## config.mk

```make
export PLATFORM = asap7
export DESIGN_NAME = e1of4_register_clocked
export DESIGN_NICKNAME = d
export VERILOG_FILES = /design/src/rtl/e1of4_pkg.sv /design/src/rtl/e1of4_sync.sv /design/src/rtl/e1of4_register_clocked.sv
export SDC_FILE = /design/constraint.sdc
export NUM_CORES = 1
export LEC_CHECK = 0
export BUFFER_PORTS_ARGS = -buffer_cell BUFx4_ASAP7_75t_R
export CAP_MARGIN = 20
export CORE_MARGIN = 1
export CORE_UTILIZATION = 25
export CORNER = WC
export CTS_BUF_LIST = BUFx2_ASAP7_75t_R
export DETAILED_ROUTE_END_ITERATION = 7
export GPL_ROUTABILITY_DRIVEN = 0
export GPL_TIMING_DRIVEN = 0
export PLACE_DENSITY_LB_ADDON = 0.12
export REMOVE_ABC_BUFFERS = 1
export SLEW_MARGIN = 20
export SYNTH_ARGS = -nofsm -noshare
export SYNTH_HDL_FRONTEND = slang
export SYNTH_SLANG_ARGS = --single-unit
```

## constraint.sdc

```tcl
# times in ps, capacitances in fF
create_clock -name CLK -period 470 [get_ports CLK]
set_input_delay 47 -clock CLK [delete_from_list [all_inputs] [get_ports CLK]]
set_output_delay 47 -clock CLK [all_outputs]
set_load 3 [all_outputs]
```

## src/rtl/e1of4_pkg.sv

```systemverilog
// Shared codes, FSM state type and 1-of-N helpers for the clocked e1of4 register.
package e1of4_pkg;

  localparam logic [2:0] CTRL_READ  = 3'b001;
  localparam logic [2:0] CTRL_WRITE = 3'b010;
  localparam logic [2:0] CTRL_RW    = 3'b100;

  typedef enum logic [2:0] {
    ST_IDLE,
    ST_DATA,
    ST_OUT,
    ST_OUT_ACK,
    ST_RTZ
  } state_e;

  function automatic logic [3:0] onehot4_encode(input logic [1:0] v);
    return 4'b0001 << v;
  endfunction

  function automatic logic [1:0] onehot4_decode(input logic [3:0] x);
    logic [1:0] v;
    v = 2'd0;
    case (x)
      4'b0010: v = 2'd1;
      4'b0100: v = 2'd2;
      4'b1000: v = 2'd3;
      default: v = 2'd0;
    endcase
    return v;
  endfunction

  // 3-bit control codes are passed zero-extended.
  function automatic logic is_onehot(input logic [3:0] x);
    return (x != 4'b0000) && ((x & (x - 4'd1)) == 4'b0000);
  endfunction

  function automatic logic is_neutral(input logic [3:0] x);
    return x == 4'b0000;
  endfunction

endpackage

```

## src/rtl/e1of4_sync.sv

```systemverilog
// Per-bit multi-flop synchronizer with async active-low clear.
module e1of4_sync #(
  parameter int W           = 1,
  parameter int SYNC_STAGES = 2
) (
  input  logic         clk,
  input  logic         rst_n,
  input  logic [W-1:0] d_i,
  output logic [W-1:0] q_o
);

  logic [SYNC_STAGES-1:0][W-1:0] sync_q;

  always_ff @(posedge clk or negedge rst_n) begin
    if (!rst_n) sync_q <= '0;
    else        sync_q <= {sync_q[SYNC_STAGES-2:0], d_i};
  end

  assign q_o = sync_q[SYNC_STAGES-1];

endmodule

```

## src/rtl/e1of4_register_clocked.sv

```systemverilog
// Single-clock e1of4 register responder: synchronized 4-phase handshakes on
// control, data and read channels around one 2-bit stored value.
module e1of4_register_clocked
  import e1of4_pkg::*;
#(
  parameter int         SYNC_STAGES = 2,
  parameter logic [1:0] INIT_VAL    = 2'b00
) (
  input  logic       CLK,
  input  logic       RESET,
  input  logic [3:0] Dx,
  output logic       Dxe,
  input  logic [2:0] Cx,
  output logic       Cxe,
  output logic [3:0] Rx,
  input  logic       Rxe,
  output logic       ERR
);

  logic [3:0] dx_s;
  logic [2:0] cx_s;
  logic       rxe_s;

  e1of4_sync #(.W(4), .SYNC_STAGES(SYNC_STAGES)) u_sync_dx (
    .clk(CLK), .rst_n(RESET), .d_i(Dx), .q_o(dx_s)
  );
  e1of4_sync #(.W(3), .SYNC_STAGES(SYNC_STAGES)) u_sync_cx (
    .clk(CLK), .rst_n(RESET), .d_i(Cx), .q_o(cx_s)
  );
  e1of4_sync #(.W(1), .SYNC_STAGES(SYNC_STAGES)) u_sync_rxe (
    .clk(CLK), .rst_n(RESET), .d_i(Rxe), .q_o(rxe_s)
  );

  state_e     state_q, state_d;
  logic [2:0] op_q, op_d;
  logic [1:0] dat_q, dat_d;
  logic [1:0] val_q, val_d;
  logic       cxe_q, cxe_d;
  logic       dxe_q, dxe_d;
  logic [3:0] rx_q, rx_d;
  logic       err_q, err_d;

  logic cx_hot, cx_bad, dx_hot, dx_bad;
  assign cx_hot = is_onehot({1'b0, cx_s});
  assign cx_bad = !cx_hot && !is_neutral({1'b0, cx_s});
  assign dx_hot = is_onehot(dx_s);
  assign dx_bad = !dx_hot && !is_neutral(dx_s);

  always_ff @(posedge CLK or negedge RESET) begin
    if (!RESET) begin
      state_q <= ST_IDLE;
      op_q    <= 3'b000;
      dat_q   <= 2'd0;
      val_q   <= INIT_VAL;
      cxe_q   <= 1'b1;
      dxe_q   <= 1'b1;
      rx_q    <= 4'b0000;
      err_q   <= 1'b0;
    end else begin
      state_q <= state_d;
      op_q    <= op_d;
      dat_q   <= dat_d;
      val_q   <= val_d;
      cxe_q   <= cxe_d;
      dxe_q   <= dxe_d;
      rx_q    <= rx_d;
      err_q   <= err_d;
    end
  end

  always_comb begin
    state_d = state_q;
    case (state_q)
      ST_IDLE:    if (cx_hot) state_d = (cx_s == CTRL_READ) ? ST_OUT : ST_DATA;
      ST_DATA:    if (dx_hot) state_d = (op_q == CTRL_WRITE) ? ST_RTZ : ST_OUT;
      ST_OUT:     if (rxe_s)  state_d = ST_OUT_ACK;
      ST_OUT_ACK: if (!rxe_s) state_d = ST_RTZ;
      ST_RTZ:     if (cxe_q && dxe_q) state_d = ST_IDLE;
      default:    state_d = ST_IDLE;
    endcase
  end

  // Registered outputs and datapath; multi-hot codes only set ERR and hold.
  always_comb begin
    op_d  = op_q;
    dat_d = dat_q;
    val_d = val_q;
    cxe_d = cxe_q;
    dxe_d = dxe_q;
    rx_d  = rx_q;
    err_d = err_q;
    case (state_q)
      ST_IDLE: begin
        if (cx_hot) begin
          op_d  = cx_s;
          cxe_d = 1'b0;
        end else if (cx_bad) begin
          err_d = 1'b1;
        end
      end
      ST_DATA: begin
        if (dx_hot) begin
          dat_d = onehot4_decode(dx_s);
          dxe_d = 1'b0;
          if (op_q == CTRL_WRITE) val_d = onehot4_decode(dx_s);
        end else if (dx_bad) begin
          err_d = 1'b1;
        end
      end
      ST_OUT: begin
        if (rxe_s) rx_d = onehot4_encode(val_q);
      end
      ST_OUT_ACK: begin
        if (!rxe_s) begin
          rx_d = 4'b0000;
          // READ+WRITE has already returned the old value, so commit now.
          if (op_q == CTRL_RW) val_d = dat_q;
        end
      end
      ST_RTZ: begin
        if (is_neutral({1'b0, cx_s})) cxe_d = 1'b1;
        if (is_neutral(dx_s))         dxe_d = 1'b1;
      end
      default: ;
    endcase
  end

  assign Cxe = cxe_q;
  assign Dxe = dxe_q;
  assign Rx  = rx_q;
  assign ERR = err_q;

endmodule

```

## asap7_excerpts/config.mk

```make
# Excerpt of asap7/config.mk
# The design's config.mk overrides what is set with ?=.
export DONT_USE_CELLS          = *x1p*_ASAP7* *xp*_ASAP7*
export DONT_USE_CELLS          += SDF* ICG*
export PLACE_DENSITY ?= 0.60
export MIN_ROUTING_LAYER       ?= M2
export MIN_CLK_ROUTING_LAYER   ?= M4
export MAX_ROUTING_LAYER       ?= M7
```

## asap7_excerpts/tech.lef

```lef
# Excerpt of asap7/lef/asap7_tech_1x_201209.lef
LAYER M2
  TYPE ROUTING ;
  DIRECTION HORIZONTAL ;
  WIDTH 0.018 ;
  PITCH 0.045 0.036 ;
END M2
LAYER M3
  TYPE ROUTING ;
  DIRECTION VERTICAL ;
  PITCH 0.036 ;
  WIDTH 0.018 ;
END M3
LAYER M4
  TYPE ROUTING ;
  DIRECTION HORIZONTAL ;
  PITCH 0.048 ;
  WIDTH 0.024 ;
END M4
LAYER M5
  TYPE ROUTING ;
  DIRECTION VERTICAL ;
  PITCH 0.048 ;
  WIDTH 0.024 ;
END M5
LAYER M6
  TYPE ROUTING ;
  DIRECTION HORIZONTAL ;
  PITCH 0.064 ;
  WIDTH 0.032 ;
END M6
LAYER M7
  TYPE ROUTING ;
  DIRECTION VERTICAL ;
  PITCH 0.064 ;
  WIDTH 0.032 ;
  TYPE ROUTING ;
  DIRECTION VERTICAL ;
END M7
# Excerpt of asap7/lef/asap7sc7p5t_28_R_1x_220121a.lef
SITE asap7sc7p5t
  CLASS CORE ;
  SIZE 0.054 BY 0.270 ;
END asap7sc7p5t
```

## asap7_excerpts/setRC.tcl

```tcl
# Excerpt of asap7/setRC.tcl
# kohm/um and fF/um, for estimates until the routed wires are extracted.
set_layer_rc -layer M2 -resistance 4.62311E-02 -capacitance 1.84542E-01
set_layer_rc -layer M3 -resistance 3.63251E-02 -capacitance 1.53955E-01
set_layer_rc -layer M4 -resistance 2.03083E-02 -capacitance 1.89434E-01
set_layer_rc -layer M5 -resistance 1.93005E-02 -capacitance 1.71593E-01
set_layer_rc -layer M6 -resistance 1.18619E-02 -capacitance 1.76146E-01
set_layer_rc -layer M7 -resistance 1.25311E-02 -capacitance 1.47030E-01
set_wire_rc -signal -resistance 3.23151E-02 -capacitance 1.73323E-01
set_wire_rc -clock -resistance 5.13971E-02 -capacitance 1.44549E-01
```

## asap7_excerpts/cells.lib

```liberty
/* Excerpt of the cell library that the flow read, with its values unchanged. It holds, for a
   selection of cell families, the type with the most instances after synthesis of the first run. It
   also covers part of the worst setup path after layout of the first run. Delay tables are given
   for some arcs of that path. The other tables are samples, cut to their first index points. Units
   and nominal conditions, the same in each file, are given once. Everything else is left out. */
/* asap7/lib/NLDM/asap7sc7p5t_AO_RVT_SS_nldm_211120.lib.gz */
library (asap7sc7p5t_AO_RVT_SS_nldm_211120) {
  delay_model : table_lookup;
  capacitive_load_unit (1,ff);
  leakage_power_unit : "1pW";
  time_unit : "1ps";
  voltage_unit : "1V";
  nom_temperature : 100;
  nom_voltage : 0.63;
  operating_conditions (PVT_0P63V_100C) {
    process : 1;
    temperature : 100;
    voltage : 0.63;
  }
  cell (AO21x1_ASAP7_75t_R) {
    area : 0.08748;
    leakage_power () {
      value : 1595.57;
    }
    pin (Y) {
      direction : output;
      function : "(A1 * A2) + (B)";
      max_capacitance : 46.08;
    }
    pin (A1) {
      direction : input;
      capacitance : 0.514506;
    }
    pin (A2) {
      direction : input;
      capacitance : 0.528252;
    }
    pin (B) {
      direction : input;
      capacitance : 0.529141;
    }
  }
}
/* asap7/lib/NLDM/asap7sc7p5t_INVBUF_RVT_SS_nldm_220122.lib.gz */
library (asap7sc7p5t_INVBUF_RVT_SS_nldm_211120) {
  lu_table_template (delay_template_7x7_x1) {
    variable_1 : input_net_transition;
    variable_2 : total_output_net_capacitance;
  }
  power_lut_template (power_template_7x7_x1) {
    variable_1 : input_transition_time;
    variable_2 : total_output_net_capacitance;
  }
  cell (INVx1_ASAP7_75t_R) {
    area : 0.04374;
    leakage_power () {
      value : 707.158;
    }
    pin (Y) {
      direction : output;
      function : "!A";
      max_capacitance : 46.08;
      timing () {
        related_pin : "A";
        timing_sense : negative_unate;
        timing_type : combinational;
        cell_fall (delay_template_7x7_x1) {
          index_1 ("5, 10, 20, 40, 80, 160, 320");
          index_2 ("0.72, 1.44, 2.88, 5.76, 11.52, 23.04, 46.08");
          values ( \
            "8.10077, 11.6397, 18.61, 32.5206, 60.4052, 116.053, 227.272", \
            "10.0385, 13.475, 20.5114, 34.4091, 62.2385, 117.783, 229.035", \
            "13.3213, 17.2632, 24.2587, 38.2193, 66.037, 121.527, 232.688", \
            "17.9629, 23.5335, 31.9242, 45.8725, 73.6283, 129.002, 240.03", \
            "24.2246, 32.2549, 44.0278, 61.344, 89.3587, 144.255, 254.776", \
            "32.7812, 43.8698, 60.0924, 84.6722, 119.795, 176.055, 286.655", \
            "43.8774, 59.4999, 82.2933, 116.631, 166.354, 236.966, 349.355" \
          );
        }
      }
      internal_power () {
        related_pin : "A";
        rise_power (power_template_7x7_x1) {
          index_1 ("5, 10");
          index_2 ("0.72, 1.44, 2.88");
          values ( \
            "0.0958784, 0.0973585, 0.0984107", \
            "0.0931376, 0.0952473, 0.0964876" \
          );
        }
      }
    }
    pin (A) {
      direction : input;
      capacitance : 0.578766;
    }
  }
}
/* asap7/lib/NLDM/asap7sc7p5t_SEQ_RVT_SS_nldm_220123.lib */
library (asap7sc7p5t_SEQ_RVT_SS_nldm_220123) {
  lu_table_template (delay_template_7x7) {
    variable_1 : input_net_transition;
    variable_2 : total_output_net_capacitance;
  }
  power_lut_template (passive_power_template_7x1) {
    variable_1 : input_transition_time;
  }
  cell (DFFASRHQNx1_ASAP7_75t_R) {
    area : 0.37908;
    leakage_power () {
      value : 4004.39;
    }
    pin (QN) {
      direction : output;
      function : "IQN";
      max_capacitance : 46.08;
      timing () {
        related_pin : "CLK";
        timing_sense : non_unate;
        timing_type : rising_edge;
        cell_rise (delay_template_7x7) {
          index_1 ("5, 10, 20, 40, 80, 160, 320");
          index_2 ("0.72, 1.44, 2.88, 5.76, 11.52, 23.04, 46.08");
          values ( \
            "75.4111, 83.5419, 97.0244, 119.339, 158.132, 232.379, 380.235", \
            "77.2531, 85.3986, 98.8772, 121.191, 159.987, 234.236, 382.081", \
            "80.9714, 89.1247, 102.605, 124.919, 163.711, 237.961, 385.814", \
            "87.9139, 96.0466, 109.524, 131.846, 170.7, 245.036, 392.446", \
            "98.813, 106.946, 120.426, 142.748, 181.592, 255.913, 403.476", \
            "114.235, 122.371, 135.837, 158.144, 196.988, 271.286, 418.959", \
            "135.732, 143.872, 157.338, 179.663, 218.5, 292.651, 440.443" \
          );
        }
      }
    }
    pin (CLK) {
      direction : input;
      capacitance : 0.433982;
      internal_power () {
        when : "(!D * !RESETN * !SETN * !QN)";
        rise_power (passive_power_template_7x1) {
          index_1 ("5, 10, 20");
          values ( \
            "0.212268, 0.210696, 0.208206" \
          );
        }
      }
    }
    pin (D) {
      direction : input;
      capacitance : 0.527811;
    }
    pin (RESETN) {
      direction : input;
      capacitance : 0.704025;
    }
    pin (SETN) {
      direction : input;
      capacitance : 1.02641;
    }
    ff (IQN,IQNN) {
      clear : "!SETN";
      clocked_on : "CLK";
      next_state : "!D";
      preset : "!RESETN";
    }
  }
}
/* asap7/lib/NLDM/asap7sc7p5t_SIMPLE_RVT_SS_nldm_211120.lib.gz */
library (asap7sc7p5t_SIMPLE_RVT_SS_nldm_211120) {
  cell (AND4x1_ASAP7_75t_R) {
    area : 0.10206;
    leakage_power () {
      value : 1383.4;
    }
    pin (Y) {
      direction : output;
      function : "(A * B * C * D)";
      max_capacitance : 46.08;
    }
    pin (A) {
      direction : input;
      capacitance : 0.553061;
    }
    pin (B) {
      direction : input;
      capacitance : 0.510941;
    }
    pin (C) {
      direction : input;
      capacitance : 0.507309;
    }
    pin (D) {
      direction : input;
      capacitance : 0.526481;
    }
  }
}
```

# The excerpt's cells in the synthesized netlist of the first run
[synth_cell_usage]
columns = ["cell_type", "n", "total_area_um2"]
rows = [
  ["DFFASRHQNx1", 33, 12.510],
  ["INVx1", 30, 1.312],
  ["AND4x1", 10, 1.021],
  ["AO21x1", 8, 0.700],
  ["types not in the excerpt (28)", 66, 6.882],
  ["all cells", 147, 22.424],
]

# Cell delays on the worst setup path of the routed design of the first run
# Extracted parasitics: loads include the wires, and delays are computed at the effective capacitance, not at the whole load.
[layout_launch]
path_kind = "reg2reg"
launch_clk_at_ps = 74.4
[layout_path_arcs]
columns = ["cell_type", "arc", "edge_in_out", "input_wire_delay_ps", "input_slew_ps", "fanout", "output_load_fF", "cell_delay_ps"]
rows = [
  ["DFFASRHQNx1", "CLK to QN", "rise to rise", 0.0, 45.9, 11, 8.87, 153.3],
  ["INVx1", "A to Y", "rise to fall", 2.6, 150.2, 4, 2.58, 54.8],
  ["OR3x1", "C to Y", "fall to fall", 0.1, 61.7, 7, 5.78, 83.0],
  ["NOR2x1", "A to Y", "fall to rise", 0.9, 72.8, 3, 2.22, 38.9],
  ["AO221x1", "A2 to Y", "rise to rise", 0.2, 47.7, 1, 0.77, 48.7],
  ["OA21x2", "B to Y", "rise to rise", 0.1, 24.0, 1, 0.70, 33.2],
]
[layout_capture]
t_arrival_ps = 490.4
required_time_ps = 517.6
path_slack_ps = 27.2

==> results of run 1 <==
-- sequential cells by signal, summed over array words and instances (netlist names) --
signal             cells
Cxe                    1
Dxe                    1
ERR                    1
Rx                     4
dat_q                  2
op_q                   3
state_q                3
u_sync_cx.q_o          3
u_sync_cx.sync_q       3
u_sync_dx.q_o          4
u_sync_dx.sync_q       4
u_sync_rxe.q_o         1
u_sync_rxe.sync_q      1
val_q                  2
-- worst max-delay path: cells and delay by family, from the launching register on --
kind | cells | cell delay (ps)
flip-flops | 1 | 153
AND/OR/NAND/NOR | 2 | 122
AO/OA/AOI/OAI | 2 | 82
buffers and inverters | 1 | 55
-- metal layers --
metal,up-vias,track usage (%)
M3,41,7.81
M2,825,6.89
M1,578,-
M7,-,0
M6,0,0
M5,0,0.840
M4,9,1.83
-- final cells by class --
type | instances | area, µm²
Tie cell | 33 | 1.44
Multi-Input combinational cell | 73 | 7.67
Sequential cell | 33 | 12.5
Fill cell | 423 | 57.8
Tap cell | 68 | 1.98
Timing Repair Buffer | 33 | 2.87
Clock inverter | 2 | 0.117
Clock buffer | 6 | 0.437
Inverter | 31 | 1.39
-- how the worst max path moves through the flow --
| stage | depth (start not counted) | slack (ps) | start | endpoint |
|---|---|---|---|---|
| floorplan | 5 | 77 | state_q[1] | val_q[0] |
| global route | 5 | 18 | state_q[1] | val_q[0] |
| global placement | 5 | 44 | state_q[1] | val_q[1] |
| CTS | 5 | 33 | state_q[1] | val_q[0] |
| finish | 5 | 27 | state_q[1] | val_q[0] |
| detailed placement | 5 | 43 | state_q[1] | val_q[0] |
-- repair_timing --
action                                 in CTS  in global routing
setup endpoints to repair                   0                  0
hold buffers                               17                  0
endpoints found under the hold margin      39                  0
-- cell families after synthesis --
| group | count (synthesis) | share of synthesized area (%) |
|---|---|---|
| xor+xnor | 3 | 2.21 |
| buf+inv | 40 | 9.82 |
| simple gates | 40 | 16.8 |
| other cells | 1 | 0.195 |
| flops | 33 | 55.8 |
| compound gates | 28 | 14.0 |
| fa+ha+maj | 2 | 1.17 |
-- per-stage QoR --
stage               instances  hold slack [ps]  total power, W  setup WS [ps]
floorplan                 170             4.16        0.000167           77.3
global placement          254             65.5        0.000186           44.4
detailed placement        254             65.6        0.000187           42.6
CTS                       279             11.0        0.000220           32.5
global route              279             9.96        0.000228           18.1
finish                    279             9.45        0.000219           27.2
-- power by group --
group | leakage (nW) | switching, W | internal [W]
sequential | 78.6 | 0.0000168 | 0.0000772
clock | 7.07 | 0.0000212 | 0.0000110
combinational | 154 | 0.0000443 | 0.0000479
-- layout by cell type, fill, tap and decap left out, types with 4 or more instances in the layout --
cell type,Yosys,final
AND3x1,8,8
AND4x1,10,10
AO21x1,8,8
AO32x1,4,4
BUFx2,4,23
BUFx4,0,16
DFFASRHQNx1,33,33
INVx1,30,30
NAND2x1,5,5
OA21x2,5,5
OR3x1,6,6
TIEHIx1,1,33
==> reports/qor.json, run 1 <==
{
  "row_count": {"value": 34},
  "crit_chain": {"value": "INVx1 -> OR3x1 -> NOR2x1 -> AO221x1 -> OA21x2"},
  "powerDensity": {"value": 7690, "unit": "nW/µm²"},
  "hold_viol_final": {"value": 0},
  "dp.final_hpwl": {"value": 263, "unit": "µm"},
  "routed_via_density": {"value": 5.21},
  "first_global_vias": {"value": 1410},
  "grt_max_degree": {"value": 34},
  "routed-via-count": {"value": 1453},
  "place.port_buffers": {"value": 16},
  "critical_path.reg2reg.startpoint": {"value": "state_q[1]"},
  "drt.antenna.violating_nets": {"value": 0},
  "cts-buffers-inserted": {"value": 5},
  "cts.repair.resized": {"value": 0},
  "netlist_instances": {"value": 147},
  "cp.arrival": {"value": 490, "unit": "ps"},
  "post-route-util": {"value": 32.9, "unit": "%"},
  "worst-slew-pin-transition": {"value": 156, "unit": "ps"},
  "top_level_ports": {"value": 17},
  "grt.overflow.total": {"value": 0},
  "layout_worst_path_cycle_share": {"value": 94.2, "unit": "%"},
  "clk_root_buffer_cell": {"value": "BUFx2"},
  "clk_path_buf_depth": {"value": 2},
  "clock_latency_at_the_later_pin_of_the_worst_skew_pair": {"value": 76, "unit": "ps"},
  "chipWidth": {"value": 11.5, "unit": "µm"},
  "wl_m2": {"value": 143, "unit": "µm"},
  "crit_path_max_cell_delay": {"value": 153, "unit": "ps"},
  "seq_area_frac_synth": {"value": 55.8, "unit": "%"},
  "yosys-top-cells-area": {"value": "DFFASRHQNx1 56%, INVx1 5.9%, AND4x1 4.6%, AND3x1 3.1%, AO21x1 3.1%"},
  "min-delay-path-class": {"value": "in2async"},
  "syn_avg_cell_area": {"value": 0.153, "unit": "µm²"},
  "drt-pass1-iter-count": {"value": 2},
  "synth_top_cells_by_count": {"value": "33 x DFFASRHQNx1, 30 x INVx1, 10 x AND4x1"},
  "reg2regPathDepth": {"value": 5},
  "detailroute.wirelength.m3": {"value": 195, "unit": "µm"},
  "number_of_buffers_inserted_by_post_cts_setup_repair": {"value": 0},
  "synth_async_reset_ratio": {"value": 100, "unit": "%"},
  "drt-wirelength-per-cell": {"value": 1.32, "unit": "µm"},
  "clock_tree_from_tritoncts": {"value": "done"},
  "post-synth-top-count-cell": {"value": "DFFASRHQNx1"},
  "die-height": {"value": 11.5, "unit": "µm"},
  "syn_to_final_growth": {"value": 26.7, "unit": "%"},
  "final_net_count": {"value": 220},
  "layout-drive-gt1-share": {"value": 28.9, "unit": "%"},
  "clock-sinks": {"value": 33},
  "floorplan.die_area": {"value": 132, "unit": "µm²"},
  "critical_path.slowest_cell": {"value": "DFFASRHQNx1"},
  "grtUsageTotal": {"value": 3.58, "unit": "%"},
  "wl_m4": {"value": 24, "unit": "µm"},
  "timing_max_transition_violations_final": {"value": 0},
  "drt-total-wl": {"value": 368, "unit": "µm"},
  "crit-reg2reg-capture": {"value": "val_q[0]"},
  "leakage": {"value": 239, "unit": "nW"},
  "initial_standard_cell_utilization_of_the_core": {"value": 26.0, "unit": "%"},
  "max-slew-margin-rel": {"value": 51.3, "unit": "%"},
  "syn-cell-area": {"value": 22.4, "unit": "µm²"},
  "drv.max_cap_violation_count": {"value": 0},
  "ys.flop_type": {"value": "DFFASRHQNx1"},
  "placed_area": {"value": 26.6, "unit": "µm²"},
  "yosys_register_bits": {"value": 33},
  "fin_worst_skew": {"value": 7.29, "unit": "ps"},
  "ys.warnings.count": {"value": 1},
  "synth_top_area_cell": {"value": "DFFASRHQNx1"},
  "rrSetupSlack": {"value": 27, "unit": "ps"},
  "htreeDepth": {"value": 2},
  "placeableCoreArea": {"value": 86.3, "unit": "µm²"},
  "worstSetupPathType": {"value": "reg2reg"},
  "post_synth_top_area_share": {"value": 55.8, "unit": "%"},
  "period_needed": {"value": 443, "unit": "ps"},
  "cts.reportedPaths.clkPinSlew": {"value": 46, "unit": "ps"},
  "routed.top_layer": {"value": "M5"},
  "grt_setup_unrepaired": {"value": "no"},
  "distinct_cell_type_count_of_the_synthesized_netlist": {"value": 32},
  "peakVddDrop": {"value": 1.66, "unit": "mV"},
  "drcViolationCount": {"value": 0},
  "drtIter0Drc": {"value": 17},
  "final_design_area_no_fill": {"value": 28.4, "unit": "µm²"},
  "global_route_wire_length_before_repair": {"value": 612, "unit": "µm"},
  "setup.worst_path.start_class": {"value": "flip-flop"},
  "critical_path_required": {"value": 518, "unit": "ps"},
  "setup_total_negative_slack": {"value": 0, "unit": "ps"},
  "outcome": {"value": "finished, final reports clean"},
  "finalSetupViolCount": {"value": 0},
  "antenna_cells_inserted": {"value": 0},
  "critical_path.endpoint_type": {"value": "flip-flop"},
  "fmax": {"value": 2260, "unit": "MHz"},
  "worst-path-max-fanout": {"value": 11}
}
Power figures use the tool's default switching activity.
==> run 2, diff against run 1 <==
--- a/config.mk
+++ b/config.mk
@@ -8,7 +8,7 @@
 export BUFFER_PORTS_ARGS = -buffer_cell BUFx4_ASAP7_75t_R
 export CAP_MARGIN = 20
 export CORE_MARGIN = 1
-export CORE_UTILIZATION = 25
+export CORE_UTILIZATION = 45
 export CORNER = WC
 export CTS_BUF_LIST = BUFx2_ASAP7_75t_R
 export DETAILED_ROUTE_END_ITERATION = 7
==> run 2 against run 1 <==
  * Register-to-register slack better by 2 ps
  * Maximum frequency rose by 0.34%
  * Combinational power is essentially flat
  * Worst hold slack worse by 2.4 ps
  * Die area down 38%
  * Final cell count shrank 6.5%
  * Critical path depth stayed put
  * Cell area is 1.8% lower
  * Power down 0.13%
  * Non-clock buffer count is the same
  * Via count down 0.41%
  * Critical endpoint unchanged
==> reports/qor.json, run 2 (synthesis results as in run 1) <==
{
  "first_global_vias": {"value": 1394, "change": "was 1410"},
  "layout.cells.most_common_list": {"value": "33 x DFFASRHQNx1, 33 x TIEHIx1, 30 x INVx1", "change": "unchanged"},
  "wl_m2": {"value": 124, "unit": "µm", "change": "was 143 µm"},
  "clock_tree_from_tritoncts": {"value": "done", "change": "unchanged"},
  "syn_to_final_growth": {"value": 24.4, "unit": "%", "change": "was 26.7%"},
  "drt-wirelength-per-cell": {"value": 1.28, "unit": "µm", "change": "was 1.32 µm"},
  "worst_slack": {"value": 28.8, "unit": "ps", "change": "was 27.2 ps"},
  "clk_root_buffer_cell": {"value": "BUFx2", "change": "unchanged"},
  "place.port_buffers": {"value": 16, "change": "unchanged"},
  "cts.reportedPaths.clkPinSlew": {"value": 48, "unit": "ps", "change": "was 46 ps"},
  "period_needed": {"value": 441, "unit": "ps", "change": "was 443 ps"},
  "drv.max_cap_violation_count": {"value": 0, "change": "unchanged"},
  "leakage": {"value": 239, "unit": "nW", "change": "unchanged"},
  "min-delay-path-class": {"value": "in2async", "change": "unchanged"},
  "chipWidth": {"value": 9.06, "unit": "µm", "change": "was 11.5 µm"},
  "grt.overflow.total": {"value": 0, "change": "unchanged"},
  "outcome": {"value": "finished, final reports clean", "change": "unchanged"},
  "crit_path_max_cell_delay": {"value": 152, "unit": "ps", "change": "was 153 ps"},
  "drcViolationCount": {"value": 0, "change": "unchanged"},
  "hold_viol_final": {"value": 0, "change": "unchanged"},
  "cp.arrival": {"value": 488, "unit": "ps", "change": "was 490 ps"},
  "worstSetupPathType": {"value": "reg2reg", "change": "unchanged"},
  "floorplan.die_area": {"value": 82.1, "unit": "µm²", "change": "was 132 µm²"},
  "drt-total-wl": {"value": 334, "unit": "µm", "change": "was 368 µm"},
  "critical_path.endpoint_type": {"value": "flip-flop", "change": "unchanged"},
  "wl_m4": {"value": 30, "unit": "µm", "change": "was 24 µm"},
  "number_of_buffers_inserted_by_post_cts_setup_repair": {"value": 0, "change": "unchanged"},
  "setup_total_negative_slack": {"value": 0, "unit": "ps", "change": "unchanged"},
  "final_net_count": {"value": 220, "change": "unchanged"},
  "row_count": {"value": 25, "change": "was 34"},
  "dp.final_hpwl": {"value": 239, "unit": "µm", "change": "was 263 µm"},
  "initial_standard_cell_utilization_of_the_core": {"value": 47.3, "unit": "%", "change": "was 26.0%"},
  "fin_worst_skew": {"value": 7.59, "unit": "ps", "change": "was 7.29 ps"},
  "clock_latency_at_the_later_pin_of_the_worst_skew_pair": {"value": 75, "unit": "ps", "change": "was 76 ps"},
  "antenna_cells_inserted": {"value": 0, "change": "unchanged"},
  "post-route-util": {"value": 58.9, "unit": "%", "change": "was 32.9%"},
  "clk_path_buf_depth": {"value": 2, "change": "unchanged"},
  "routed-via-count": {"value": 1447, "change": "was 1453"},
  "fmax": {"value": 2270, "unit": "MHz", "change": "was 2260 MHz"},
  "top_level_ports": {"value": 17, "change": "unchanged"},
  "setup.worst_path.start_class": {"value": "flip-flop", "change": "unchanged"},
  "timing_max_transition_violations_final": {"value": 0, "change": "unchanged"},
  "routed_via_density": {"value": 5.54, "change": "was 5.21"},
  "drt.antenna.violating_nets": {"value": 0, "change": "unchanged"},
  "worst-slew-pin-transition": {"value": 151, "unit": "ps", "change": "was 156 ps"},
  "drt-pass1-iter-count": {"value": 4, "change": "was 2"},
  "worst-path-max-fanout": {"value": 11, "change": "unchanged"},
  "layout-drive-gt1-share": {"value": 28.9, "unit": "%", "change": "unchanged"},
  "clock-sinks": {"value": 33, "change": "unchanged"},
  "final.fill_count": {"value": 264, "change": "was 423"},
  "finalSetupViolCount": {"value": 0, "change": "unchanged"},
  "peakVddDrop": {"value": 1.69, "unit": "mV", "change": "was 1.66 mV"},
  "grtUsageTotal": {"value": 5.74, "unit": "%", "change": "was 3.58%"},
  "detailroute.wirelength.m3": {"value": 170, "unit": "µm", "change": "was 195 µm"},
  "global_route_wire_length_before_repair": {"value": 582, "unit": "µm", "change": "was 612 µm"},
  "grt_max_degree": {"value": 34, "change": "unchanged"},
  "grt_setup_unrepaired": {"value": "no", "change": "unchanged"},
  "critical_path.slowest_cell": {"value": "DFFASRHQNx1", "change": "unchanged"},
  "die-height": {"value": 9.06, "unit": "µm", "change": "was 11.5 µm"},
  "pre_cts_slack": {"value": 41.6, "unit": "ps", "change": "was 42.6 ps"},
  "crit_chain": {"value": "INVx1 -> OR3x1 -> NOR2x1 -> AO221x1 -> OA21x2", "change": "unchanged"},
  "cts-buffers-inserted": {"value": 5, "change": "unchanged"},
  "htreeDepth": {"value": 2, "change": "unchanged"},
  "layout_worst_path_cycle_share": {"value": 93.9, "unit": "%", "change": "was 94.2%"},
  "powerDensity": {"value": 7830, "unit": "nW/µm²", "change": "was 7690 nW/µm²"},
  "placeableCoreArea": {"value": 47.4, "unit": "µm²", "change": "was 86.3 µm²"},
  "max-slew-margin-rel": {"value": 52.7, "unit": "%", "change": "was 51.3%"},
  "drtIter0Drc": {"value": 22, "change": "was 17"},
  "critical_path_required": {"value": 517, "unit": "ps", "change": "was 518 ps"}
}
## run 2: cell counts in the layout (fill, tap and decap cells not counted)
No cell type changed its count.
## run 2: timing repair
item | CTS | global route
endpoints found under the hold margin | 39 | 0
hold buffers | 17 | 0
gates resized for setup | 0 | 0
## run 2: routing by layer
metal	up-vias	part of all wire (%)	GRT usage [%]
M7	-	0	0
M6	0	0	0
M5	0	2.7	1.95
M4	12	9.0	2.84
M3	68	51	11.9
M2	791	37	11.4
M1	576	-	-
## run 2: final timing paths
kind                                     startpoint  slack, ps                  end  depth (start not counted)
min in group CLK                              Dx[2]         28  u_sync_dx.sync_q[2]                          3
worst min-delay path                          RESET          7             dat_q[0]                          2
max in group asynchronous                     RESET        391                  Dxe                          2
worst max-delay path                     state_q[1]         29             val_q[0]                          5
worst min register to register  u_sync_dx.sync_q[0]         61     u_sync_dx.q_o[0]                          1
worst max register to register           state_q[1]         29             val_q[0]                          5
## run 2: power breakdown
| part | switching, W | internal, W |
|---|---|---|
| clock network | 0.0000210 | 0.0000110 |
| registers | 0.0000165 | 0.0000772 |
| logic | 0.0000445 | 0.0000478 |
| total | 0.0000821 | 0.000136 |
## run 2: cell type report
cell class	instances	area [µm²]	share of cell area (%)
timing repair buffer	33	2.87	10.3
tie	33	1.44	5.18
tap	50	1.46	5.23
sequential	33	12.5	44.9
clock buffer	6	0.437	1.57
clock inverter	2	0.117	0.418
inverter	31	1.39	4.97
multi-input combinational	73	7.67	27.5
## run 2: critical path, delay by kind of cell, from the launching register on
| kind | cells | cell delay [ps] |
|---|---|---|
| AOI/OAI and AO/OA | 2 | 82 |
| buffers and inverters | 1 | 55 |
| DFF | 1 | 152 |
| and+or+nand+nor | 2 | 121 |
## run 2: stage by stage
| stage | power (W) | cell area (µm²) | cells | hold slack, ps |
|---|---|---|---|---|
| after floorplan | 0.000167 | 23.0 | 170 | 4.16 |
| after global placement | 0.000184 | 26.1 | 236 | 65.5 |
| after detailed placement | 0.000186 | 26.1 | 236 | 65.6 |
| after CTS | 0.000219 | 27.9 | 261 | 6.64 |
| after global routing | 0.000227 | 27.9 | 261 | 5.61 |
| final | 0.000218 | 27.9 | 261 | 7.09 |
==> run 3, diff against run 2 <==
--- a/config.mk
+++ b/config.mk
@@ -19,4 +19,6 @@
 export SLEW_MARGIN = 20
 export SYNTH_ARGS = -nofsm -noshare
 export SYNTH_HDL_FRONTEND = slang
+export SYNTH_HIERARCHICAL = 1
+export SYNTH_MINIMUM_KEEP_SIZE = 0
 export SYNTH_SLANG_ARGS = --single-unit
==> run 3 against run 2 <==
  * Die area increased by 10%
  * Register-to-register slack improved by 14 ps
  * Sequential share of layout area decreased by 3.0 points
  * Final cell count increased by 7.3%
  * Worst hold slack improved by 0.73 ps
  * Via count increased by 2.2%
  * Critical path depth unchanged
  * Clock power decreased by 4%
  * Synthesized area increased by 13%
  * Count of clock-buffer cells in the layout unchanged
  * Worst setup slack improved by 14 ps
  * Global-route usage decreased by 0.47 points
==> reports/qor.json, run 3 <==
{
  "worst-slew-pin-transition": {"value": 175, "unit": "ps", "change": "was 151 ps"},
  "cts.reportedPaths.clkPinSlew": {"value": 48, "unit": "ps", "change": "about the same"},
  "drt-total-wl": {"value": 347, "unit": "µm", "change": "was 334 µm"},
  "die-height": {"value": 9.52, "unit": "µm", "change": "was 9.06 µm"},
  "clk_path_buf_depth": {"value": 2, "change": "unchanged"},
  "fmax": {"value": 2340, "unit": "MHz", "change": "was 2270 MHz"},
  "fin_worst_skew": {"value": 9.04, "unit": "ps", "change": "was 7.59 ps"},
  "routed-via-count": {"value": 1479, "change": "was 1447"},
  "switching_share": {"value": 39.3, "unit": "%", "change": "was 37.6%"},
  "post-synth-top-count-cell": {"value": "DFFASRHQNx1", "change": "unchanged"},
  "seqPwrFrac": {"value": 41.5, "unit": "%", "change": "was 43.0%"},
  "distinct_cell_type_count_of_the_synthesized_netlist": {"value": 37, "change": "was 32"},
  "worst_slack": {"value": 42.3, "unit": "ps", "change": "was 28.8 ps"},
  "hold_viol_final": {"value": 0, "change": "unchanged"},
  "top_level_ports": {"value": 17, "change": "unchanged"},
  "power.total": {"value": 0.000238, "unit": "W", "change": "was 0.000218 W"},
  "syn-cell-area": {"value": 25.4, "unit": "µm²", "change": "was 22.4 µm²"},
  "cellInternalPower": {"value": 0.000144, "unit": "W", "change": "was 0.000136 W"},
  "drcViolationCount": {"value": 0, "change": "unchanged"},
  "place.port_buffers": {"value": 16, "change": "unchanged"},
  "final.hold.worst_slack": {"value": 7.82, "unit": "ps", "change": "was 7.09 ps"},
  "ys.flop_type": {"value": "DFFASRHQNx1", "change": "unchanged"},
  "syn_to_final_growth": {"value": 17.6, "unit": "%", "change": "was 24.4%"},
  "grt_setup_unrepaired": {"value": "no", "change": "unchanged"},
  "period_needed": {"value": 428, "unit": "ps", "change": "was 441 ps"},
  "layout-drive-gt1-share": {"value": 33.2, "unit": "%", "change": "was 28.9%"},
  "setup.worst_path.start_class": {"value": "flip-flop", "change": "unchanged"},
  "drt-wirelength-per-cell": {"value": 1.24, "unit": "µm", "change": "was 1.28 µm"},
  "placed_area": {"value": 28.2, "unit": "µm²", "change": "was 26.1 µm²"},
  "clock_latency_at_the_later_pin_of_the_worst_skew_pair": {"value": 76, "unit": "ps", "change": "was 75 ps"},
  "finalSetupViolCount": {"value": 0, "change": "unchanged"},
  "synth_top_area_cell": {"value": "DFFASRHQNx1", "change": "unchanged"},
  "layout.cells.most_common_list": {"value": "33 x DFFASRHQNx1, 33 x TIEHIx1, 23 x BUFx2", "change": "was 33 x DFFASRHQNx1, 33 x TIEHIx1, 30 x INVx1"},
  "critical_path.endpoint_type": {"value": "flip-flop", "change": "unchanged"},
  "min-delay-path-class": {"value": "in2async", "change": "unchanged"},
  "cts.repair.resized": {"value": 0, "change": "unchanged"},
  "chipWidth": {"value": 9.52, "unit": "µm", "change": "was 9.06 µm"},
  "grt_max_degree": {"value": 34, "change": "unchanged"},
  "number_of_buffers_inserted_by_post_cts_setup_repair": {"value": 0, "change": "unchanged"},
  "drt-pass1-iter-count": {"value": 3, "change": "was 4"},
  "final_net_count": {"value": 236, "change": "was 220"},
  "routed_via_density": {"value": 5.28, "change": "was 5.54"},
  "cts-buffers-inserted": {"value": 5, "change": "unchanged"},
  "max-slew-margin-rel": {"value": 45.3, "unit": "%", "change": "was 52.7%"},
  "drt.antenna.violating_nets": {"value": 0, "change": "unchanged"},
  "grtUsageTotal": {"value": 5.28, "unit": "%", "change": "was 5.74%"},
  "detailroute.wirelength.m3": {"value": 182, "unit": "µm", "change": "was 170 µm"},
  "yosys-top-cells-area": {"value": "DFFASRHQNx1 49%, INVx3 4.6%, AO21x1 3.8%, INVx1 3.6%, NOR2x1 2.4%", "change": "was DFFASRHQNx1 56%, INVx1 5.9%, AND4x1 4.6%, AND3x1 3.1%, AO21x1 3.1%"},
  "wl_m2": {"value": 131, "unit": "µm", "change": "was 124 µm"},
  "initial_standard_cell_utilization_of_the_core": {"value": 46.8, "unit": "%", "change": "was 47.3%"},
  "antenna_cells_inserted": {"value": 0, "change": "unchanged"},
  "outcome": {"value": "finished, final reports clean", "change": "unchanged"},
  "netlist_instances": {"value": 172, "change": "was 147"},
  "seq_area_frac_synth": {"value": 49.2, "unit": "%", "change": "was 55.8%"},
  "timing_max_transition_violations_final": {"value": 0, "change": "unchanged"},
  "layout_worst_path_cycle_share": {"value": 91.0, "unit": "%", "change": "was 93.9%"},
  "grt.overflow.total": {"value": 0, "change": "unchanged"},
  "row_count": {"value": 27, "change": "was 25"},
  "powerDensity": {"value": 7960, "unit": "nW/µm²", "change": "was 7830 nW/µm²"},
  "drtIter0Drc": {"value": 22, "change": "unchanged"},
  "clk_root_buffer_cell": {"value": "BUFx2", "change": "unchanged"},
  "leakage": {"value": 263, "unit": "nW", "change": "was 239 nW"},
  "pre_cts_slack": {"value": 50.2, "unit": "ps", "change": "was 41.6 ps"},
  "final_design_area_no_fill": {"value": 29.9, "unit": "µm²", "change": "was 27.9 µm²"},
  "critical_path_required": {"value": 515, "unit": "ps", "change": "was 517 ps"},
  "netSwitchingPower": {"value": 0.0000936, "unit": "W", "change": "was 0.0000821 W"},
  "syn_avg_cell_area": {"value": 0.148, "unit": "µm²", "change": "was 0.153 µm²"},
  "reg2regPathDepth": {"value": 5, "change": "unchanged"},
  "synth_top_cells_by_count": {"value": "33 x DFFASRHQNx1, 21 x INVx1, 16 x INVx3", "change": "was 33 x DFFASRHQNx1, 30 x INVx1, 10 x AND4x1"},
  "share_comb_of_total_power": {"value": 45.5, "unit": "%", "change": "was 42.4%"},
  "placeableCoreArea": {"value": 54.3, "unit": "µm²", "change": "was 47.4 µm²"},
  "post_synth_top_area_share": {"value": 49.2, "unit": "%", "change": "was 55.8%"},
  "pwr-share-clk": {"value": 12.9, "unit": "%", "change": "was 14.6%"},
  "clock_tree_from_tritoncts": {"value": "done", "change": "unchanged"},
  "global_route_wire_length_before_repair": {"value": 605, "unit": "µm", "change": "was 582 µm"},
  "peakVddDrop": {"value": 2.13, "unit": "mV", "change": "was 1.69 mV"},
  "worstSetupPathType": {"value": "reg2reg", "change": "unchanged"},
  "clock-sinks": {"value": 33, "change": "unchanged"},
  "first_global_vias": {"value": 1424, "change": "was 1394"},
  "htreeDepth": {"value": 2, "change": "unchanged"},
  "floorplan.die_area": {"value": 90.6, "unit": "µm²", "change": "was 82.1 µm²"},
  "cp.arrival": {"value": 473, "unit": "ps", "change": "was 488 ps"},
  "setup_total_negative_slack": {"value": 0, "unit": "ps", "change": "unchanged"},
  "ys.warnings.count": {"value": 35, "change": "was 1"},
  "synth_async_reset_ratio": {"value": 100, "unit": "%", "change": "unchanged"},
  "dp.final_hpwl": {"value": 260, "unit": "µm", "change": "was 239 µm"},
  "worst-path-max-fanout": {"value": 12, "change": "was 11"},
  "wl_m4": {"value": 25, "unit": "µm", "change": "was 30 µm"},
  "yosys_register_bits": {"value": 33, "change": "unchanged"},
  "drv.max_cap_violation_count": {"value": 0, "change": "unchanged"}
}
==> run 3: logic make-up (layout without fill, tap and decap cells) <==
family,count (synthesis),after routing,share of synthesized area (%)
buf+inv,54,79,15.7
simple gates,38,38,13.9
compound gates,37,37,16.7
flops,33,33,49.2
xor+xnor,5,5,3.27
other cells,4,33,0.688
fa+ha+maj,1,1,0.516
==> run 3: layout make-up <==
type                            count  area (µm²)
Clock buffer                        6       0.437
Timing Repair Buffer               33        2.87
Sequential cell                    33        12.5
Inverter                           39        2.26
Clock inverter                      1      0.0583
Tap cell                           54        1.57
Multi-Input combinational cell     81        8.76
Tie cell                           33        1.44
Fill cell                         297        24.4
==> run 3: path summary, 6_finish.rpt <==
path,from,end,slack (ps)
max,state_q[0],val_q[0],42
min,RESET,state_q[1],8
max reg2reg,state_q[0],val_q[0],42
min reg2reg,u_sync_cx/sync_q[2],u_sync_cx/q_o[2],73
max in group asynchronous,RESET,Cxe,391
min in group CLK,Cx[0],u_sync_cx/sync_q[0],30
==> run 3: timing repair <==
| item | CTS | global route |
|---|---|---|
| setup endpoints to repair | 0 | 0 |
| hold buffers | 9 | 8 |
| endpoints found under the hold margin | 40 | 8 |
==> run 3: metal layers <==
metal | part of all wire (%) | GRT usage [%] | vias up
M7 | 0 | 0 | -
M1 | - | - | 608
M3 | 52 | 10.7 | 46
M2 | 38 | 10.6 | 813
M5 | 2.3 | 1.78 | 0
M6 | 0 | 0 | 0
M4 | 7.2 | 2.76 | 12
==> run 3: power groups by stage <==
| stage | clock network (W) | logic, W | registers (W) |
|---|---|---|---|
| floorplan | 0 | 0.0000882 | 0.0000979 |
| global placement | 0 | 0.000105 | 0.000100 |
| detailed placement | 0 | 0.000107 | 0.000101 |
| CTS | 0.0000318 | 0.000108 | 0.0000990 |
| global route | 0.0000337 | 0.000114 | 0.000101 |
| finish | 0.0000308 | 0.000108 | 0.0000989 |
==> run 3: stage by stage <==
step / instances / utilization, %
floorplan: 186 / -
global placement: 256 / 51.9
detailed placement: 256 / 51.9
CTS: 272 / 54.0
global route: 280 / 55.1
finish: 280 / 55.1
==> run 3: critical path: stages, from the launching register on <==
cell	delay [ps]
DFFASRHQNx1	165
INVx2	45
AND3x1	69
NAND2x2	33
OA211x2	64
AOI21x1	19
